### config.mk
export PLATFORM = ihp-sg13g2
export DESIGN_NAME = pulse_seq_gen
export DESIGN_NICKNAME = d
export VERILOG_FILES = /design/src/rtl/pulse_seq_gen.sv
export SDC_FILE = /design/constraint.sdc
export NUM_CORES = 1
export LEC_CHECK = 0
export BUFFER_PORTS_ARGS = -buffer_cell sg13g2_buf_2
export CORE_MARGIN = 20
export CORE_UTILIZATION = 46
export CTS_BUF_LIST = sg13g2_buf_16
export DETAILED_ROUTE_END_ITERATION = 12
export PLACE_DENSITY = 0.71
export REMOVE_ABC_BUFFERS = 1
export SKIP_LAST_GASP = 1
export SLEW_MARGIN = 20
export SYNTH_ARGS = -nofsm -noshare
export SYNTH_HDL_FRONTEND = slang
export SYNTH_SLANG_ARGS = --single-unit
export TNS_END_PERCENT = 50
### constraint.sdc
create_clock -name clk -period 2.6 [get_ports clk]
set_input_delay 0 -clock clk [delete_from_list [all_inputs] [get_ports clk]]
set_output_delay 0 -clock clk [all_outputs]
set_load 0.02 [all_outputs]
### src/rtl/pulse_seq_gen.sv
// Cycle-exact programmable pulse-train generator: optional delay, then N pulses of
// W active cycles every P cycles (N=0 runs until stop). All outputs are registered.
module pulse_seq_gen #(
  parameter int   CW = 16,
  parameter logic B0 = 1'b0
) (
  input  logic          clk,
  input  logic          rst,
  input  logic          start,
  input  logic          stop,
  input  logic [CW-1:0] cfg_delay,
  input  logic [CW-1:0] cfg_width,
  input  logic [CW-1:0] cfg_period,
  input  logic [CW-1:0] cfg_count,
  output logic          out,
  output logic          outb,
  output logic          busy,
  output logic          done,
  output logic          cfg_err
);

  typedef enum logic [1:0] {IDLE, DELAY, HIGH, LOW} state_t;

  localparam logic [CW-1:0] ONE = CW'(1);

  state_t        state_q, state_n;
  logic [CW-1:0] cnt_q, cnt_n;
  logic [CW-1:0] pcnt_q, pcnt_n;
  logic [CW-1:0] delay_q, width_q, period_q, count_q;
  logic [CW-1:0] low_len;
  logic          latch;
  logic          done_n, err_n;
  logic          cfg_bad;
  logic          last_pulse;

  assign cfg_bad    = (cfg_width == '0) || (cfg_period <= cfg_width);
  assign low_len    = period_q - width_q;
  assign last_pulse = (count_q != '0) && ((pcnt_q + ONE) == count_q);

  // cnt counts cycles spent in the current state; each timed state exits
  // on the edge that ends its last cycle.
  always_comb begin
    state_n = state_q;
    cnt_n   = cnt_q;
    pcnt_n  = pcnt_q;
    latch   = 1'b0;
    done_n  = 1'b0;
    err_n   = 1'b0;
    case (state_q)
      IDLE: begin
        cnt_n  = '0;
        pcnt_n = '0;
        if (start && !stop) begin
          if (cfg_bad) begin
            // a held illegal start must not produce back-to-back error strobes
            err_n = !cfg_err;
          end else begin
            latch   = 1'b1;
            state_n = (cfg_delay != '0) ? DELAY : HIGH;
          end
        end
      end
      DELAY: begin
        if (cnt_q == delay_q - ONE) begin
          cnt_n   = '0;
          state_n = HIGH;
        end else begin
          cnt_n = cnt_q + ONE;
        end
      end
      HIGH: begin
        if (cnt_q == width_q - ONE) begin
          cnt_n   = '0;
          state_n = LOW;
        end else begin
          cnt_n = cnt_q + ONE;
        end
      end
      LOW: begin
        if (cnt_q == low_len - ONE) begin
          cnt_n  = '0;
          pcnt_n = pcnt_q + ONE;
          if (last_pulse) begin
            state_n = IDLE;
            pcnt_n  = '0;
            done_n  = 1'b1;
          end else begin
            state_n = HIGH;
          end
        end else begin
          cnt_n = cnt_q + ONE;
        end
      end
      default: begin
        state_n = IDLE;
        cnt_n   = '0;
        pcnt_n  = '0;
      end
    endcase
    if (stop && (state_q != IDLE)) begin
      state_n = IDLE;
      cnt_n   = '0;
      pcnt_n  = '0;
      done_n  = 1'b0;
    end
  end

  always_ff @(posedge clk) begin
    if (rst) begin
      state_q  <= IDLE;
      cnt_q    <= '0;
      pcnt_q   <= '0;
      delay_q  <= '0;
      width_q  <= '0;
      period_q <= '0;
      count_q  <= '0;
      out      <= B0;
      outb     <= ~B0;
      busy     <= 1'b0;
      done     <= 1'b0;
      cfg_err  <= 1'b0;
    end else begin
      state_q <= state_n;
      cnt_q   <= cnt_n;
      pcnt_q  <= pcnt_n;
      if (latch) begin
        delay_q  <= cfg_delay;
        width_q  <= cfg_width;
        period_q <= cfg_period;
        count_q  <= cfg_count;
      end
      // outputs follow the next state so they line up with the state they describe
      out     <= (state_n == HIGH) ? ~B0 : B0;
      outb    <= (state_n == HIGH) ? B0 : ~B0;
      busy    <= (state_n != IDLE);
      done    <= done_n;
      cfg_err <= err_n;
    end
  end

endmodule

Word-level counts from Yosys, hierarchy flattened
Cells that the tools add are included.

Logic and storage cells: 72. Input port bits: 68. Register bits: 103. Output and inout bits: 5.

Reductions and logical operators: 17. Add/subtract/negate cells: 6. Bitwise gates (word level): 5. Muxes and demuxes: 22. Equality and inequality tests: 9. $lt $le $gt $ge: 1.

Operators by type and width (count): 16-bit two-way mux (5); 16-bit == test (4); 16-bit one-hot mux with 4 select lines (1); 16-bit by 1-bit subtractor with 16-bit output, second input constant (3); 16-bit by 1-bit adder with 16-bit output, second input constant (2); 16-bit one-hot mux with 2 select lines (1); 16-bit nonzero test (2); 16-bit <= comparator (1); 16-bit zero test (1); 2-bit two-way mux (8); 16-bit subtractor (1); 2-bit one-hot mux with 4 select lines (1); 4-bit OR reduction (2); 2-bit == test, second input constant (3); 1-bit two-way mux (6); 2-bit nonzero test (3); 1-bit NOT (5); 1-bit logical AND (3); 2-bit by 1-bit == test with 1-bit output, second input constant (1); 1-bit zero test (2); 2-bit zero test (1); 2-bit != test, second input constant (1); 2-bit AND reduction (1); 2-bit OR reduction (1); 1-bit logical OR (1).

Logic depth before layout (Yosys ltp)
Gate-level depths: netlist of run 1.

Word-level depth: 9. Mapped depth: 15. Depth with buffers taken out: 10.

Worst setup path before layout of run 1
OpenSTA, ideal clock, no wires.

Path kind: register -> register. Start: register pcnt_q[4]. End: register pcnt_q[11]. Stages on the path, launching flop included: 16. Data arrival time: 1841 ps. Path slack: 631 ps. Data required time: 2472 ps. Library setup time: 128 ps. Period minus slack after synthesis: 1969 ps. Buffers on the path: 5. Path through: dfrbpq_1 > buf_8 > and4_1 > buf_8 > nand4_1 > buf_4 > nor3_2 > mux2_1 > nand3b_1 > nand3_1 > buf_8 > nand3_1 > nor4_2 > buf_8 > nand2_1 > a22oi_1.

Longest elaborated chain between the ends: 6.

Ends and longest elaborated chain: from (decl) (RTL line 28) `logic [CW-1:0] pcnt_q, pcnt_n;`; from (signal assigned) (RTL line 125) `pcnt_q <= pcnt_n;`; 16-bit by 1-bit adder with 16-bit output (*) (RTL line 38, 82); 16-bit == test (RTL line 38) `assign last_pulse = (count_q != '0) && ((pcnt_q + ONE) == count_q);`; 1-bit logical AND (RTL line 38); 16-bit two-way mux (*) (RTL line 83) `if (last_pulse) begin`; 16-bit two-way mux (*) (RTL line 80) `if (cnt_q == low_len - ONE) begin`; 16-bit one-hot mux with 2 select lines (*) (RTL line 49) `case (state_q)`.

Every way passes the cells marked *; elsewhere a longest branch is shown, timed or not. The select of a mux whose other input is x is not followed. A chain may end at the register's enable or synchronous reset.

Final worst setup path of run 1
Start: register period_q[0]. End: register pcnt_q[5].

Longest elaborated chain between the ends: 5.

Ends and longest elaborated chain: from (decl) (RTL line 29) `logic [CW-1:0] delay_q, width_q, period_q, count_q;`; from (signal assigned) (RTL line 129) `period_q <= cfg_period;`; 16-bit subtractor (RTL line 37) `assign low_len = period_q - width_q;`; 16-bit by 1-bit subtractor with 16-bit output (RTL line 80); 16-bit == test (RTL line 80); 2-bit != test (no line); 2-bit AND reduction (no line).

No other way between the ends.

==> reports/results.ini, run 1 <==
[floorplan]
taps = 0
fp.dieArea_um2 = 48200
ios = 73
fp.dieH_um = 220
coreArea_um2 = 31100
initial_core_util = 0.476
die_w_um = 220
std_cell_rows = 46

[layout]
layout_commonest_cell = nand2_1
multi_input_area_um2 = 8710
layout.nets = 1402
fin_area_um2 = 17800
fin_cells = 1341
syn_to_final_growth_pct = 19.8
seq_area_um2 = 5050
diodes = 0
fillers = 1745
drive_above_1_share = 0.0798
layout_common_cells = nand2_1, nand2b_1, a21oi_1, dfrbpq_1, tiehi

[pwr]
power_w = 0.00439
p_per_area_nw_per_um2 = 247
peakVddDrop_mv = 2.84
p_leak_nw = 928

[drt]
viasPerCell = 5.92
drcViolationCount = 0
drtPass1Iterations = 4
postRouteWirelength_mm = 30.7
ant_nets = 0
detail_route.wl_per_cell_um = 22.9
drt_iter0_drc = 382
vias = 7943

[cts]
cts.repair.resized = 0
cts.clk_slew.worst_paths_ps = 30
root_buffer = buf_16
cts_buffer_depth = 2
cts_sinks = 103
htreeDepth = 4
clkLatencyLatePin_ps = 230
cts_tree = built
cts_made_buffers = 17

[status]
failed_checks = max-fanout violations
outcome = finished with violations

[placed_design]
place_area_um2 = 15800
dpl.hpwl_mm = 24.3
io_buffer_count = 72
preCtsSetupSlack_ps = 117
gp_congestion = 0.534
place_inst = 1246

[global_route]
gr-usage-all-layers = 0.0855
grt_pass1_vias = 7978
grt_max_degree = 17
grt_pass1_wl_mm = 48.9
overflow = 0
antenna_found_initial = 0

[timing]
finalCriticalPeriod_ps = 2470
hold_viol_final = 0
worst_pin_slew_ps = 412
fmax_mhz = 405
timing.final.ws_setup_ps = 134
drv_fanout = 1
worst_clock_skew_ps = 15.8
whs_ps = 81.1
slew_violations = 0
period_share = 0.949
setup_viol = 0
slew_headroom = 0.836
rsz0062_at_grt = false

[flow_run]
max-cap-violations = 0

[critical_path]
start_kind = register
path_max_fanout = 8
worstPathRequired_ps = 2700
crit_path_cell_trace = nor2b_1 -> a21oi_2 -> o21ai_1 -> a21o_1 -> a21oi_1 -> nor4_1 -> nand4_1 -> buf_1 -> nor4_2 -> nand2b_1 -> buf_2 -> a22oi_1
critPathArrivalTime_ps = 2570
crit_type = register to register
cp_slowest_cell = nand4_1
worstSetupEndpointType = register
slowest_delay_ps = 280
reg2reg_slack_ps = 130

[min_path]
hp-class = primary input to register

[synthesis]
yosys_warnings = 1
netlist_instances = 1097
ys_ff_latch = 103
yosysSeqAreaShare = 0.340
syn_area_um2 = 14800
ys.flop_type = dfrbpq_1
syn_area_per_cell_um2 = 13.5
synthDistinctLibCells = 35

layer usage:
layer	global-route usage	vias to the layer above	wire (um)
Metal2	0.218	3566	16700
Metal1	-	4221	-
Metal4	0.00229	0	950
Metal5	0	-	0
Metal3	0.132	156	13100
state kept, by name (all words and copies together), names as in the netlist:
name / cells
state_q: 2
cnt_q: 16
pcnt_q: 16
width_q: 16
done: 1
busy: 1
period_q: 16
cfg_err: 1
outb: 1
out: 1
delay_q: 16
count_q: 16
kinds of logic (layout without fill, tap and decap cells):
group           Yosys count  count (layout)  synth area share
compound gates          202             202             0.134
xor+xnor                 78              78            0.0764
buf+inv                 124             266            0.0716
flops                   103             103             0.340
mux                      21              21            0.0257
other cells               1             103          0.000490
simple gates            568             568             0.352
final cells by class:
class                   count  share of cell area
clock inverters             9             0.00276
repair buffers            209               0.128
multi-input cells         869               0.491
inverters                  31             0.00950
flip-flops and latches    103               0.284
clock buffers              17              0.0434
tie cells                 103              0.0421
power by group:
part | switching, W | internal, W
sequential | 0.0000447 | 0.00221
clock | 0.000487 | 0.000954
combinational | 0.000361 | 0.000333
total | 0.000893 | 0.00350
synthesized netlist by cell type (4+ instances only):
library cell  instances  area share
a21o_1               10      0.0086
a21oi_1             106       0.065
nand2_1             126       0.062
buf_2                20       0.012
a221oi_1             12       0.012
or2_1                11      0.0067
xor2_1               33       0.032
or3_1                 4      0.0034
nor3_1               42       0.026
nand2b_1            124       0.076
inv_1                31       0.011
and2_1               16      0.0098
nor4_2                5      0.0073
and3_1                4      0.0034
buf_1                58       0.028
dfrbpq_1            103        0.34
nand4_1              26       0.019
a22oi_1              25       0.018
mux2_1               21       0.026
or4_1                10      0.0098
buf_8                 8       0.013
nor4_1               31       0.023
nor2_1               54       0.026
nor2b_1              48       0.029
nand3b_1             13       0.011
o21ai_1              48       0.029
nand3_1              37       0.023
xnor2_1              45       0.044
buf_4                 7      0.0069
and4_1               10      0.0098
through the flow:
stage	TNS (ps)	util
finish	0	0.570
global route	0	0.570
CTS	0	0.570
detailed placement	0	0.509
global placement	0	0.509
floorplan	-118200	-
worst max-delay path: cells and delay by family (launching register included):
| kind | cells | cell delay [ps] |
|---|---|---|
| DFF | 1 | 200 |
| AOI/OAI and AO/OA | 5 | 830 |
| and+or+nand+nor | 5 | 970 |
| buffers and inverters | 2 | 350 |
repair_timing:
item,in CTS,in global routing
hold buffers,65,0
setup buffers,0,4
endpoints found under the hold margin,65,0
endpoints found under the setup margin,0,20
worst paths after layout:
kind | startpoint | end | cells past startpoint
setup reg to reg | period_q[0] | pcnt_q[5] | 12
hold / removal | stop | cfg_err | 3
setup / recovery | period_q[0] | pcnt_q[5] | 12
hold reg to reg | cfg_err | cfg_err | 1
(Power assumes the default switching activity.)
==> run 2, diff against run 1 <==
Settings changed: ABC_AREA set to 0, CORE_UTILIZATION 46 to 60, PLACE_DENSITY 0.71 to 0.88.
==> reports/results.ini, run 2 (synthesis gave the netlist of run 1 again) <==
[status]
outcome = finished with violations
failed_checks = max-fanout violations

[timing]
setup_viol = 0  ; unchanged
fmax_mhz = 402  ; -0.89%
drv_fanout = 1  ; unchanged
worst_clock_skew_ps = 11.3  ; -4.43 ps
slew_headroom = 0.840  ; +0.00393
hold_viol_final = 0  ; unchanged
rsz0062_at_grt = false
slew_violations = 0  ; unchanged
worst_pin_slew_ps = 402  ; -9.85 ps
finalCriticalPeriod_ps = 2490  ; +22.2 ps
period_share = 0.957  ; +0.00854

[drt]
viasPerCell = 6.30  ; +6.3%
postRouteWirelength_mm = 32.5  ; +5.6%
ant_nets = 0  ; unchanged
drcViolationCount = 0  ; unchanged
drtPass1Iterations = 5  ; +1
detail_route.wl_per_cell_um = 24.3  ; +5.9%
vias = 8420  ; +6.0%
drt_iter0_drc = 643  ; +68%

[critical_path]
worst_r2r_startpoint = period_q[0]
crit_type = primary input to register
reg2reg_depth = 12  ; unchanged
path_max_fanout = 8  ; unchanged
r2r-end = pcnt_q[4]
reg2reg_slack_ps = 150  ; +20 ps
worstPathRequired_ps = 2710  ; about the same
start_kind = primary input
critPathArrivalTime_ps = 2600  ; +30 ps
worstSetupEndpointType = register

[flow_run]
max-cap-violations = 0  ; unchanged

[layout]
layout_commonest_cell = nand2_1
layout_common_cells = nand2_1, nand2b_1, a21oi_1, dfrbpq_1, tiehi
fin_cells = 1337  ; -0.30%
drive_above_1_share = 0.0793  ; -0.000509
syn_to_final_growth_pct = 19.7
fin_area_um2 = 17700  ; -0.10%
diodes = 0  ; unchanged
layout.nets = 1398  ; -0.29%

[floorplan]
ios = 73  ; unchanged
fp.dieArea_um2 = 38900  ; -19%
taps = 0  ; unchanged
coreArea_um2 = 23700  ; -24%
std_cell_rows = 40  ; -13%
fp.dieH_um = 197  ; -10%
die_w_um = 197  ; -10%
initial_core_util = 0.625  ; +0.148

[pwr]
internal_power_w = 0.00350  ; about the same
p_switching_w = 0.000893  ; about the same
peakVddDrop_mv = 6.04  ; +110%
p_per_area_nw_per_um2 = 248  ; about the same
switching_share = 0.203  ; +0.000232
power_frac_clock = 0.327  ; about the same
p_leak_nw = 489  ; -47%
power_frac_seq = 0.514  ; about the same
comb_power_share = 0.159  ; about the same

[min_path]
whs_path_depth = 3  ; unchanged
min_from = cfg_width[15]
hp-class = primary input to register
hold_path_end = width_q[15]

[placed_design]
gp_congestion = 0.555  ; +4.0%
io_buffer_count = 72  ; unchanged
dpl.hpwl_mm = 24.0  ; -1.2%
place_area_um2 = 15800  ; -0.10%
place_inst = 1245  ; -0.080%

[global_route]
gr-usage-all-layers = 0.112  ; +0.0263
overflow = 0  ; unchanged
grt_pass1_wl_mm = 51.5  ; +5.4%
antenna_found_initial = 0  ; unchanged
grt_pass1_vias = 8112  ; +1.7%
grt_max_degree = 17  ; unchanged

[cts]
root_buffer = buf_16
cts_buffer_depth = 2  ; unchanged
cts_made_buffers = 17  ; unchanged
cts_sinks = 103  ; unchanged
htreeDepth = 4  ; unchanged
clkLatencyLatePin_ps = 230  ; about the same
cts_tree = built
cts.clk_slew.worst_paths_ps = 30  ; about the same
cts_setup_buffers = 0  ; unchanged

[run 2: cell types whose count changed in the layout (fill, tap and decap cells not counted), sizes merged]
cell         delta
buf             -5
dlygate4sd3     +1
[run 2: worst max-delay path by stage]
stage,cells past startpoint,to,start
6_report,14,count_q[6],cfg_period[15]
4_1_cts,14,count_q[6],cfg_width[14]
2_1_floorplan,10,out,cfg_width[9]
3_3_place_gp,12,pcnt_q[3],period_q[0]
3_5_place_dp,11,pcnt_q[6],period_q[11]
5_1_grt,12,pcnt_q[3],width_q[1]
[run 2: critical path, cell delays in order]
cell and delay [ps]:
dlygate4sd3_1 350, buf_2 90, nand2b_1 110, nand3_1 160, or4_1 300, nor3_1 240
nor4_2 130, nor3_1 170, buf_1 190, buf_1 190, buf_1 160, nand2_1 70
a21oi_1 70, dlygate4sd3_1 370
[run 2: cell type report]
| cell class | count | area [um^2] |
|---|---|---|
| fill | 1053 | 5990 |
| multi-input combinational | 869 | 8720 |
| timing repair buffer | 205 | 2240 |
| clock inverter | 9 | 49.0 |
| inverter | 31 | 169 |
| tie | 103 | 748 |
| clock buffer | 17 | 771 |
| sequential | 103 | 5050 |
[run 2: metal layers]
metal / track usage / vias to the layer above / share of wire / wire (um)
Metal5: 0 / - / 0.0023 / 74
Metal4: 0.00388 / 6 / 0.070 / 2260
Metal3: 0.158 / 378 / 0.39 / 12600
Metal2: 0.303 / 3821 / 0.54 / 17500
Metal1: - / 4215 / - / -
[run 2: power groups by stage]
stage,registers [W],clock network (W),logic [W]
2_1_floorplan,0.00227,0,0.000483
3_3_place_gp,0.00227,0,0.000596
3_5_place_dp,0.00227,0,0.000612
4_1_cts,0.00226,0.00145,0.000677
5_1_grt,0.00226,0.00152,0.000760
6_report,0.00226,0.00144,0.000700
[run 2: metrics by stage]
| stage | setup TNS (ps) | hold slack, ps | util | setup WS [ps] | power [W] |
|---|---|---|---|---|---|
| after detailed placement | 0 | 177 | 0.667 | 267 | 0.00289 |
| after global placement | 0 | 172 | 0.667 | 352 | 0.00287 |
| after CTS | 0 | 31.1 | 0.747 | 170 | 0.00438 |
| final | 0 | 55.6 | 0.748 | 111 | 0.00439 |
| after global routing | 0 | 35.8 | 0.748 | 9.27 | 0.00454 |
| after floorplan | -118200 | 52.7 | - | -1910 | 0.00275 |
[run 2: timing repair]
item	CTS	global route
resized for setup	0	1
hold buffers	66	0
endpoints found under the hold margin	64	0
endpoints found under the setup margin	0	1
==> run 3, diff against run 2 <==
Settings changed: BUFFER_PORTS_ARGS -buffer_cell sg13g2_buf_2 to not set, DONT_BUFFER_PORTS set to 1, PLACE_DENSITY 0.88 to 0.84.
Clock period 2.6 ns to 3.21 ns, I/O delays scaled along.
==> reports/results.ini, run 3 (synthesis gave the netlist of run 1 again) <==
[drt]
ant_nets = 0  ; unchanged
drt_iter0_drc = 468  ; -27%
drcViolationCount = 0  ; unchanged
detail_route.wl_per_cell_um = 25.1  ; +3.4%
viasPerCell = 6.33  ; +0.53%
drtPass1Iterations = 4  ; -1
postRouteWirelength_mm = 31.7  ; -2.3%
vias = 7996  ; -5.0%

[placed_design]
dpl.hpwl_mm = 23.1  ; -3.8%
preCtsSetupSlack_ps = 463  ; +196 ps
gp_congestion = 0.536  ; -3.3%
io_buffer_count = 0  ; -100%
place_inst = 1153  ; -7.4%

[layout]
layout_commonest_cell = nand2_1
drive_above_1_share = 0.0253  ; -0.0539
syn_to_final_growth_pct = 15.6
layout_common_cells = nand2_1, nand2b_1, a21oi_1, dfrbpq_1, tiehi
diodes = 0  ; unchanged
layout.nets = 1324  ; -5.3%
fin_util = 0.722  ; -0.0252
fin_cells = 1263  ; -5.5%

[timing]
period_share = 0.890
worst_pin_slew_ps = 659  ; +258 ps
hold_viol_final = 0  ; unchanged
worst_clock_skew_ps = 22.8  ; +11.4 ps
fmax_mhz = 350
finalCriticalPeriod_ps = 2860
timing.final.ws_setup_ps = 353  ; +242 ps
drv_fanout = 1  ; unchanged
slew_violations = 0  ; unchanged
rsz0062_at_grt = false
slew_headroom = 0.737  ; -0.103
setup_viol = 0  ; unchanged

[cts]
clkLatencyLatePin_ps = 230  ; about the same
cts_sinks = 103  ; unchanged
cts_buffer_depth = 2  ; unchanged
cts_setup_buffers = 0  ; unchanged
cts.clk_slew.worst_paths_ps = 30  ; about the same
cts_made_buffers = 17  ; unchanged
cts.repair.resized = 0  ; unchanged
htreeDepth = 4  ; unchanged
cts_tree = built
root_buffer = buf_16

[min_path]
hp-class = primary input to register
whs_path_depth = 4  ; +1

[pwr]
p_leak_nw = 516  ; +5.5%
power_w = 0.00352  ; -20%
p_per_area_nw_per_um2 = 205  ; -17%
peakVddDrop_mv = 2.98  ; -51%

[critical_path]
start_kind = register
reg2reg_slack_ps = 350  ; +200 ps
reg2reg_depth = 12  ; unchanged
crit_type = register to register
crit_path_start = width_q[11]
worstPathRequired_ps = 3290  ; +580 ps
path_max_fanout = 8  ; unchanged
r2r-end = cnt_q[6]
worstSetupEndpointType = register
critPathArrivalTime_ps = 2940  ; +340 ps
worstSetupEndpoint = cnt_q[6]
worst_r2r_startpoint = width_q[11]

[global_route]
grt_pass1_vias = 7828  ; -3.5%
overflow = 0  ; unchanged
gr-usage-all-layers = 0.107  ; -0.00462
antenna_found_initial = 0  ; unchanged
grt_pass1_wl_mm = 49.4  ; -4.0%
grt_max_degree = 58  ; +41

[floorplan]
die_w_um = 197  ; unchanged
fp.dieH_um = 197  ; unchanged
ios = 73  ; unchanged
taps = 0  ; unchanged
std_cell_rows = 40  ; unchanged
coreArea_um2 = 23700  ; unchanged
fp.dieArea_um2 = 38900  ; unchanged
initial_core_util = 0.625  ; unchanged

[status]
failed_checks = max-fanout violations
outcome = finished with violations

[flow_run]
max-cap-violations = 0  ; unchanged

==> run 3: how the worst min path moves through the flow <==
stage | to | slack, ps | start
5_1_grt | state_q[1] | 7 | rst
6_report | pcnt_q[7] | 20 | rst
3_5_place_dp | delay_q[1] | 100 | rst
2_1_floorplan | count_q[0] | 50 | rst
3_3_place_gp | delay_q[2] | 100 | rst
4_1_cts | pcnt_q[7] | 9 | rst
==> run 3: layer usage <==
metal,vias to the layer above,routed length (um),GRT usage
Metal1,4065,-,-
Metal2,3646,17000,0.291
Metal3,281,12800,0.152
Metal4,4,1880,0.00262
Metal5,-,15,0
==> run 3: power by group <==
group	internal (W)	switching, W	total, W
Clock	0.000772	0.000390	0.00116
Sequential	0.00179	0.0000354	0.00183
Combinational	0.000252	0.000276	0.000528
Total	0.00282	0.000701	0.00352
==> run 3: repair_timing <==
| item | CTS | global route |
|---|---|---|
| hold endpoints to repair | 65 | 0 |
| setup endpoints to repair | 0 | 0 |
| hold buffers | 75 | 0 |
==> run 3: area by class of cell <==
cell class | instances | area [um^2]
multi-input combinational | 869 | 8710
fill | 1084 | 6590
sequential | 103 | 5050
timing repair buffer | 131 | 1650
clock buffer | 17 | 771
tie | 103 | 748
inverter | 31 | 169
clock inverter | 9 | 49.0
==> run 3: critical path, stage by stage, from the launching register on <==
cell and delay, ps:
dfrbpq_1 190, buf_1 140, nor2b_1 160, o21ai_1 160
a221oi_1 390, nor2b_1 100, nor4_1 170, nand4_1 400
or4_1 270, a22oi_1 290, buf_1 150, buf_1 180
nor3_1 100
==> run 3: through the flow <==
stage	instance area (um^2)	hold slack, ps	setup TNS (ps)
after floorplan	14700	52.7	-76720
after detailed placement	15000	103	0
after global routing	17100	7.05	0
after CTS	17100	9.13	0
after global placement	15000	101	0
final	17100	18.3	0
